**config.mk**
```make
export PLATFORM = ihp-sg13g2
export DESIGN_NAME = fifo_ctrl
export DESIGN_NICKNAME = d
export VERILOG_FILES = /design/src/rtl/fifo_ctrl.sv
export SDC_FILE = /design/constraint.sdc
export NUM_CORES = 1
export LEC_CHECK = 0
export CORE_AREA = 20 20 83 86
export CTS_BUF_LIST = sg13g2_buf_8
export DETAILED_ROUTE_END_ITERATION = 16
export DIE_AREA = 0 0 103 106
export DONT_BUFFER_PORTS = 1
export PLACE_DENSITY = 0.61
export SLEW_MARGIN = 30
export SYNTH_ARGS = -nofsm -noshare
export SYNTH_HDL_FRONTEND = slang
export SYNTH_SLANG_ARGS = --single-unit
```
**constraint.sdc**
```tcl
create_clock -name clk -period 0.82 [get_ports clk]
set_clock_uncertainty 0.05 [all_clocks]
set_input_delay 0.082 -clock clk [delete_from_list [all_inputs] [get_ports clk]]
set_output_delay 0.082 -clock clk [all_outputs]
set_load 0.01 [all_outputs]
```
**src/rtl/fifo_ctrl.sv**
```systemverilog
// Pointer and flag controller for a first-word-fall-through circular FIFO.
// Drives the register file's write strobe and addresses; storage contents are never cleared here.
module fifo_ctrl #(
    parameter int address_width       = 3,
    parameter int almost_full_margin  = 1,
    parameter int almost_empty_margin = 1
) (
    input  logic                     clk,
    input  logic                     reset,
    input  logic                     wr,
    input  logic                     rd,
    output logic                     w_en,
    output logic [address_width-1:0] write_address,
    output logic [address_width-1:0] read_address,
    output logic                     full,
    output logic                     empty,
    output logic                     almost_full,
    output logic                     almost_empty,
    output logic [address_width:0]   count,
    output logic                     overflow,
    output logic                     underflow
);

    localparam int aw    = address_width;
    localparam int cw    = address_width + 1;
    localparam int depth = 2 ** address_width;

    localparam logic [cw-1:0] almost_full_level  = cw'(depth - almost_full_margin);
    localparam logic [cw-1:0] almost_empty_level = cw'(almost_empty_margin);
    localparam logic [cw-1:0] last_free_level    = cw'(depth - 1);

    logic [aw-1:0] wr_ptr_q, wr_ptr_d;
    logic [aw-1:0] rd_ptr_q, rd_ptr_d;
    logic [cw-1:0] count_q,  count_d;
    logic          full_q,   full_d;
    logic          empty_q,  empty_d;
    logic          overflow_q, overflow_d;
    logic          underflow_q, underflow_d;

    logic push_ok;
    logic pop_ok;

    // Requests are qualified against the registered flags only, so a pop never frees a slot
    // for a push in the same cycle.
    assign push_ok = wr & ~full_q;
    assign pop_ok  = rd & ~empty_q;

    always_comb begin
        // NOTE: every output of this block gets a default first so no path infers a latch.
        wr_ptr_d    = wr_ptr_q;
        rd_ptr_d    = rd_ptr_q;
        count_d     = count_q;
        full_d      = full_q;
        empty_d     = empty_q;
        overflow_d  = overflow_q | (wr & full_q);
        underflow_d = underflow_q | (rd & empty_q);

        if (push_ok) begin
            wr_ptr_d = wr_ptr_q + aw'(1);
        end
        if (pop_ok) begin
            rd_ptr_d = rd_ptr_q + aw'(1);
        end

        unique case ({push_ok, pop_ok})
            2'b10: begin
                count_d = count_q + cw'(1);
                empty_d = 1'b0;
                full_d  = (count_q == last_free_level);
            end
            2'b01: begin
                count_d = count_q - cw'(1);
                full_d  = 1'b0;
                empty_d = (count_q == cw'(1));
            end
            default: begin
                // Idle or balanced push+pop: occupancy and fill flags hold.
            end
        endcase
    end

    always_ff @(posedge clk) begin
        // NOTE: state registers use non-blocking assignments so every flop samples pre-edge values.
        if (reset) begin
            wr_ptr_q    <= '0;
            rd_ptr_q    <= '0;
            count_q     <= '0;
            full_q      <= 1'b0;
            empty_q     <= 1'b1;
            overflow_q  <= 1'b0;
            underflow_q <= 1'b0;
        end else begin
            wr_ptr_q    <= wr_ptr_d;
            rd_ptr_q    <= rd_ptr_d;
            count_q     <= count_d;
            full_q      <= full_d;
            empty_q     <= empty_d;
            overflow_q  <= overflow_d;
            underflow_q <= underflow_d;
        end
    end

    assign w_en          = push_ok;
    assign write_address = wr_ptr_q;
    assign read_address  = rd_ptr_q;
    assign count         = count_q;
    assign full          = full_q;
    assign empty         = empty_q;
    assign overflow      = overflow_q;
    assign underflow     = underflow_q;

    // Thresholds decode straight off the registered count, adding no latency.
    assign almost_full  = (count_q >= almost_full_level);
    assign almost_empty = (count_q <= almost_empty_level);

endmodule

```
==> results of run 1 <==
==> where the power goes <==
group          switching [W]  internal [W]
Sequential         0.0000239      0.000976
Combinational      0.0000797     0.0000756
Clock               0.000162      0.000274
Total               0.000265       0.00133
==> worst max-delay path by stage <==
stage,end,slack (ps),cells after the start
after floorplan,count[2],-20,4
after global placement,count[1],-7,5
after detailed placement,count[1],-50,5
after CTS,count[2],-10,5
after global routing,write_address[2],-50,5
final,count[2],-8,5
==> cell type report <==
| type | count | area, sq um |
|---|---|---|
| clock buffers | 3 | 70.76 |
| clock inverters | 1 | 5.443 |
| fillers | 238 | 2217 |
| inverters | 1 | 5.443 |
| multi-input cells | 53 | 546.1 |
| flip-flops and latches | 14 | 689.5 |
| tie cells | 14 | 101.6 |
| repair buffers | 16 | 137.9 |
==> flip-flops by register name, summed over array words and instances, names as in the netlist <==
name / count
underflow: 1
count: 4
read_address: 3
overflow: 1
empty: 1
full: 1
write_address: 3
==> timing repair <==
action                     in CTS  in global routing
gates resized for setup         2                  2
setup endpoints to repair       5                 11
setup buffers                   2                  0
hold endpoints to repair       10                 10
pin swaps                       0                  1
gates cloned                    0                  0
==> kinds of logic (layout without fill, tap and decap cells) <==
| logic type | Yosys count | in the layout | synth area share, % |
|---|---|---|---|
| AO/OA/AOI/OAI | 8 | 8 | 5.977 |
| XOR/XNOR | 8 | 8 | 9.117 |
| buffers and inverters | 4 | 21 | 3.419 |
| flip-flops | 14 | 14 | 53.85 |
| multiplexers | 3 | 3 | 4.274 |
| other | 1 | 14 | 0.5698 |
| AND/OR/NAND/NOR | 34 | 34 | 22.79 |
==> per-stage QoR <==
step           cells  hold slack, ps
2_1_floorplan     85           157.8
5_1_grt          102          -43.96
6_report         102          -43.08
4_1_cts          102          -39.28
3_5_place_dp      96           100.8
3_3_place_gp      96           100.7
==> critical path, cell delays in order (launching register included) <==
cell	delay, ps
dfrbpq_2	190
nand2b_2	90
buf_2	90
nor2_1	40
a22oi_1	80
mux2_1	170
==> cell usage in the layout, fill, tap and decap left out, drive strengths merged <==
| cell type | Yosys | routed |
|---|---|---|
| a21oi | 5 | 5 |
| a22oi | 2 | 2 |
| and2 | 4 | 4 |
| buf | 3 | 19 |
| dfrbpq | 14 | 14 |
| inv | 1 | 2 |
| mux2 | 3 | 3 |
| nand2 | 2 | 2 |
| nand2b | 1 | 1 |
| nand3 | 2 | 2 |
| nor2 | 14 | 14 |
| nor2b | 6 | 6 |
| nor3 | 4 | 4 |
| o21ai | 1 | 1 |
| or2 | 1 | 1 |
| tiehi | 1 | 14 |
| xnor2 | 4 | 4 |
| xor2 | 4 | 4 |
==> routing by layer <==
metal	vias to the layer above	track usage (%)	routed length, um
Metal5	-	0	0
Metal2	213	6.345	986
Metal1	291	-	-
Metal3	0	5.859	1202
Metal4	0	0	0
==> metrics.md, run 1 <==
| Metric | Value |
|---|---|
| Hold path start | reset |
| Max_slew headroom | a little over nine tenths |
| Die Height | ~110 um |
| Synth top cells by count | 14 x dfrbpq_1, 14 x nor2_1, 5 x a21oi_1, 5 x nor2b_1 |
| Grt ovf | 0 |
| Reg-to-Reg End | count[2] |
| Drt total wl | roughly 2.2 mm |
| CP endpoint kind | flip-flop |
| Die area | about 11000 sq um |
| Pwr dens | slightly above 1000 nW/um^2 |
| Vias in the first global route | approximately 540 |
| CP Max Fanout | 3 |
| Arr. time, crit path | roughly 790 ps |
| Setup ws final | -7.790 ps |
| # DRC | 0 |
| Reg2reg setup slack | -8 ps |
| CP Class | flip-flop to flip-flop |
| Max-capacitance violation count | 0 |
| Synth top area share | between 50% and 60% |
| Sink Count | 14 |
| P&R area growth vs syn | 22.22% |
| Hold Slack | -43.08 ps |
| Min-Delay Endpoint | count[0] |
| Power, Total | roughly 0.0016 W |
| Pin count of the biggest net entering global routing | 18 |
| Yosys top cell by area | dfrbpq_1 |
| Final period util | 100.9% |
| Initial antenna violation count | 0 |
| Detailed-route via count | roughly 500 |
| Worst vdd rail ir drop | around 8.3 mV |
| Final #Nets | about 110 |
| Taps Inserted | 0 |
| Total CTS buffers | 3 |
| Post-DR vias/cell | ~5 |
| # port buffers | 0 |
| DP Worst Slack | -52.78 ps |
| TNS Setup | -19.39 ps |
| Max frequency | about 1.2 GHz |
| Placement Cell Area | ~1500 sq um |
| Post-layout util | 41.25% |
| H-tree depth | 1 |
| Share of cells above drive strength 1 | a little over an eighth |
| First-pass GRT wire length | around 3.4 mm |
| WL/cell | 21.46 um |
| CTS clk-pin slew, worst paths | roughly 30 ps |
| Failing checks | negative hold slack, negative setup slack |
| Rows | 16 |
| Routability cong. | 0.5025 |
| R2r startpoint | empty |
| Worst Hold Class | input port to flip-flop |
| # diodes | 0 |
| Core area | between 3000 and 4000 sq um |
| Status | finished, violations left |
| CTS root buffer | buf_8 |
| Max Root-Sink Buffers | 2 |
| Main synth FF type | dfrbpq_1 |
| Least-Margin Pin Slew | 157.0 ps |
| RSZ-0062 raised after global routing | yes |
| YS warnings | 1 |
| WP data required | between 700 and 800 ps |
| Clock Latency Late Sink | 130 ps |
| Initial Util | approximately 34% |
| Yosys reg bits | 14 |
| Worst setup path start | empty |
| Initial DRC Count | 40 |
| CP startpoint kind | flip-flop |
| Detail Route Antenna Nets | 0 |
| Top cells by area, synth | dfrbpq_1 54%, nor2_1 8.0%, xnor2_1 4.6% |
| Syn Std Cell Area | roughly 1300 sq um |
| I/O pin cnt | 21 |
| Minimum clock period | about 830 ps |
| Hpwl dp | about 1.8 mm |
| Tot GR Track Use | 3.044% |
| Final Slew Violations | 0 |
| Cells after Synth | just over 70 |
| Distinct cells, synth | 21 |
| Static leakage power | ~150 nW |
| Seq/Total Area, Yosys | a little over half |
| Hold Path Cell Cnt | 1 |
| CTS tree | done |
| R2R cell count | 5 |
| Die extent in x | ~100 um |
| Post-route cell area | approximately 1600 sq um |
| Final Hold Fails | 10 |
| Number of detailed-route iterations in the first pass | 3 |
| Setup-failing EPs final | 4 |
| Syn Area/Cell | approximately 18 sq um |
| Max-fanout violation count | 0 |
Power figures use the tool's default switching activity.
==> run 2, diff against run 1 <==
--- a/config.mk
+++ b/config.mk
@@ -10,7 +10,7 @@
 export DETAILED_ROUTE_END_ITERATION = 16
 export DIE_AREA = 0 0 103 106
 export DONT_BUFFER_PORTS = 1
-export PLACE_DENSITY = 0.61
+export PLACE_DENSITY = 0.6
 export SLEW_MARGIN = 30
 export SYNTH_ARGS = -nofsm -noshare
 export SYNTH_HDL_FRONTEND = slang
==> constraint.sdc (replaced) <==
create_clock -name clk -period 0.8 [get_ports clk]
set_clock_uncertainty 0.05 [all_clocks]
set_input_delay 0.08 -clock clk [delete_from_list [all_inputs] [get_ports clk]]
set_output_delay 0.08 -clock clk [all_outputs]
set_load 0.01 [all_outputs]
==> metrics.md, run 2 (synthesis results as in run 1) <==
| Metric | Value |
|---|---|
| Failing checks | negative setup slack |
| Placed insts | 103 (+7.3%) |
| Max reg flops | 4 (unchanged) |
| Rows | 16 (unchanged) |
| Least-Margin Pin Slew | 128.6 ps (-28.40 ps) |
| Initial antenna violation count | 0 (unchanged) |
| H-tree depth | 1 (unchanged) |
| Power, Total | 0.001645 W (+3.4%) |
| Minimum clock period | 831.7 ps (+3.912 ps) |
| RSZ-0062 raised after global routing | yes |
| Fill cell count | 244 (+2.5%) |
| Metal2 GRT Util | 6.713% (+0.37 points) |
| Sink Count | 14 (unchanged) |
| Initial Util | 33.75% (unchanged) |
| CTS clk-pin slew, worst paths | 30 ps (about the same) |
| Static leakage power | 138.3 nW (-4.7%) |
| # port buffers | 0 (unchanged) |
| Core area | 3774 sq um (unchanged) |
| Setup ws final | -31.70 ps (-23.91 ps) |
| Pwr dens | 997.5 nW/um^2 (-2.4%) |
| WP data required | 760 ps (-20 ps) |
| # DRC | 0 (unchanged) |
| Commonest non-fill, non-tap cell in the layout | buf_1 |
| R2R cell count | 5 (unchanged) |
| Final Hold Fails | 0 (-10) |
| Reg-to-Reg End | count[2] |
| Taps Inserted | 0 (unchanged) |
| Commonest non-fill, non-tap cells in the layout | 20 x buf_1, 14 x nor2_1, 14 x tiehi, 12 x dfrbpq_1 |
| Clock Latency Late Sink | 130 ps (about the same) |
| Max Root-Sink Buffers | 2 (unchanged) |
| Share of cells above drive strength 1 | 16.96% (+3.2 points) |
| CP endpoint kind | flip-flop |
| First-pass GRT wire length | 3.484 mm (+1.2%) |
| Vias in the first global route | 558 (+3.7%) |
| Hold path start | rd |
| CTS root buffer | buf_8 |
| Die Height | 106 um (unchanged) |
| Final Slew Violations | 0 (unchanged) |
| Max-fanout violation count | 0 (unchanged) |
| Number of detailed-route iterations in the first pass | 4 (+1) |
| GR peak layer | Metal2 |
| Status | finished, violations left |
| Grt ovf | 0 (unchanged) |
| Die extent in x | 103 um (unchanged) |
| CP Max Fanout | 4 (+1) |
| Total CTS buffers | 3 (unchanged) |
| Drt total wl | 2.239 mm (+2.3%) |
| Tot GR Track Use | 2.996% (-0.048 points) |
| Die area | 10920 sq um (unchanged) |
| Worst vdd rail ir drop | 11.61 mV (+40%) |
| P&R area growth vs syn | 29.49% |
| Initial DRC Count | 28 (-30%) |
| Worst Hold Class | input port to flip-flop |
| CP startpoint kind | flip-flop |
| Max frequency | 1.202 GHz (-0.47%) |
| Non-filler cells, final | 112 (+9.8%) |
| Metal3 usage | 5.431% (-0.43 points) |
| # diodes | 0 (unchanged) |
| Hold Slack | 28.30 ps (+71.38 ps) |
| Grt Metal4 use | 0% (unchanged) |
| R2r startpoint | empty |
| Post-route cell area | 1649 sq um (+5.9%) |
| Hpwl dp | 1.705 mm (-5.0%) |
| Final #Nets | 118 (+10%) |
| Min-Delay Endpoint | underflow |
| Pin count of the biggest net entering global routing | 12 (-6) |
| Max_slew headroom | 94.87% (+1.1 points) |
| Detail Route Antenna Nets | 0 (unchanged) |
| Routability cong. | 0.4882 (-2.8%) |
| CTS tree | done |
| CP Class | flip-flop to flip-flop |
| Arr. time, crit path | 800 ps (about the same) |
| Reg2reg setup slack | -30 ps (-20 ps) |
| Max-capacitance violation count | 0 (unchanged) |
| Detailed-route via count | 534 (+6.0%) |
| I/O pin cnt | 21 (unchanged) |
| Post-DR vias/cell | 4.768 (-3.5%) |
| Setup-failing EPs final | 5 (+1) |
| Hold Path Cell Cnt | 2 (+1) |
| WL/cell | 19.99 um (-6.8%) |
| Placement Cell Area | 1491 sq um (+2.6%) |
| Final period util | 104.0% (+3.0 points) |
-- run 2: layer usage --
layer	part of all wire (%)	vias to the layer above	wire (um)
Metal1	-	314	-
Metal2	49	214	1096
Metal3	50	6	1130
Metal4	0.49	0	11
Metal5	0	-	0
-- run 2: worst max path at each step --
| stage | startpoint | endpoint | slack, ps | cells after the start |
|---|---|---|---|---|
| after floorplan | empty | count[2] | -40 | 4 |
| after global placement | empty | count[1] | -20 | 4 |
| after detailed placement | empty | count[2] | -30 | 4 |
| after CTS | full | count[3] | -30 | 4 |
| after global routing | empty | count[2] | -70 | 5 |
| final | empty | count[2] | -30 | 5 |
-- run 2: area by class of cell --
cell class	count	area [sq um]	share of cell area (%)
sequential	14	689.5	41.80
clock buffer	3	70.76	4.290
tie	14	101.6	6.161
timing repair buffer	27	221.4	13.42
multi-input combinational	53	560.6	33.99
inverter	1	5.443	0.3300
-- run 2: worst max-delay path: stages (launching register included) --
cell	delay, ps
dfrbpq_2	180
nand2b_2	120
buf_1	90
nor2_1	70
a22oi_1	70
mux2_1	140
-- run 2: what timing repair did --
item                       in CTS  in global routing
hold buffers                    1                  0
hold endpoints to repair       11                  0
resized for setup               3                  6
setup endpoints to repair       9                 14
setup buffers                   4                  0
pin swaps                       1                  3
-- run 2: through the flow --
step                      utilization (%)  TNS (ps)  setup WS [ps]
after floorplan                         -    -123.5         -42.78
after global placement              39.52    -64.06         -21.22
after detailed placement            39.52    -139.1         -31.97
after CTS                           42.98    -125.4         -25.54
after global routing                43.70    -553.3         -74.41
final                               43.70    -95.59         -31.70
-- run 2: where the power goes --
group          switching [W]  internal (W)  total [W]
logic              0.0000929     0.0000879   0.000181
registers          0.0000216       0.00100    0.00102
clock network       0.000166      0.000277   0.000443
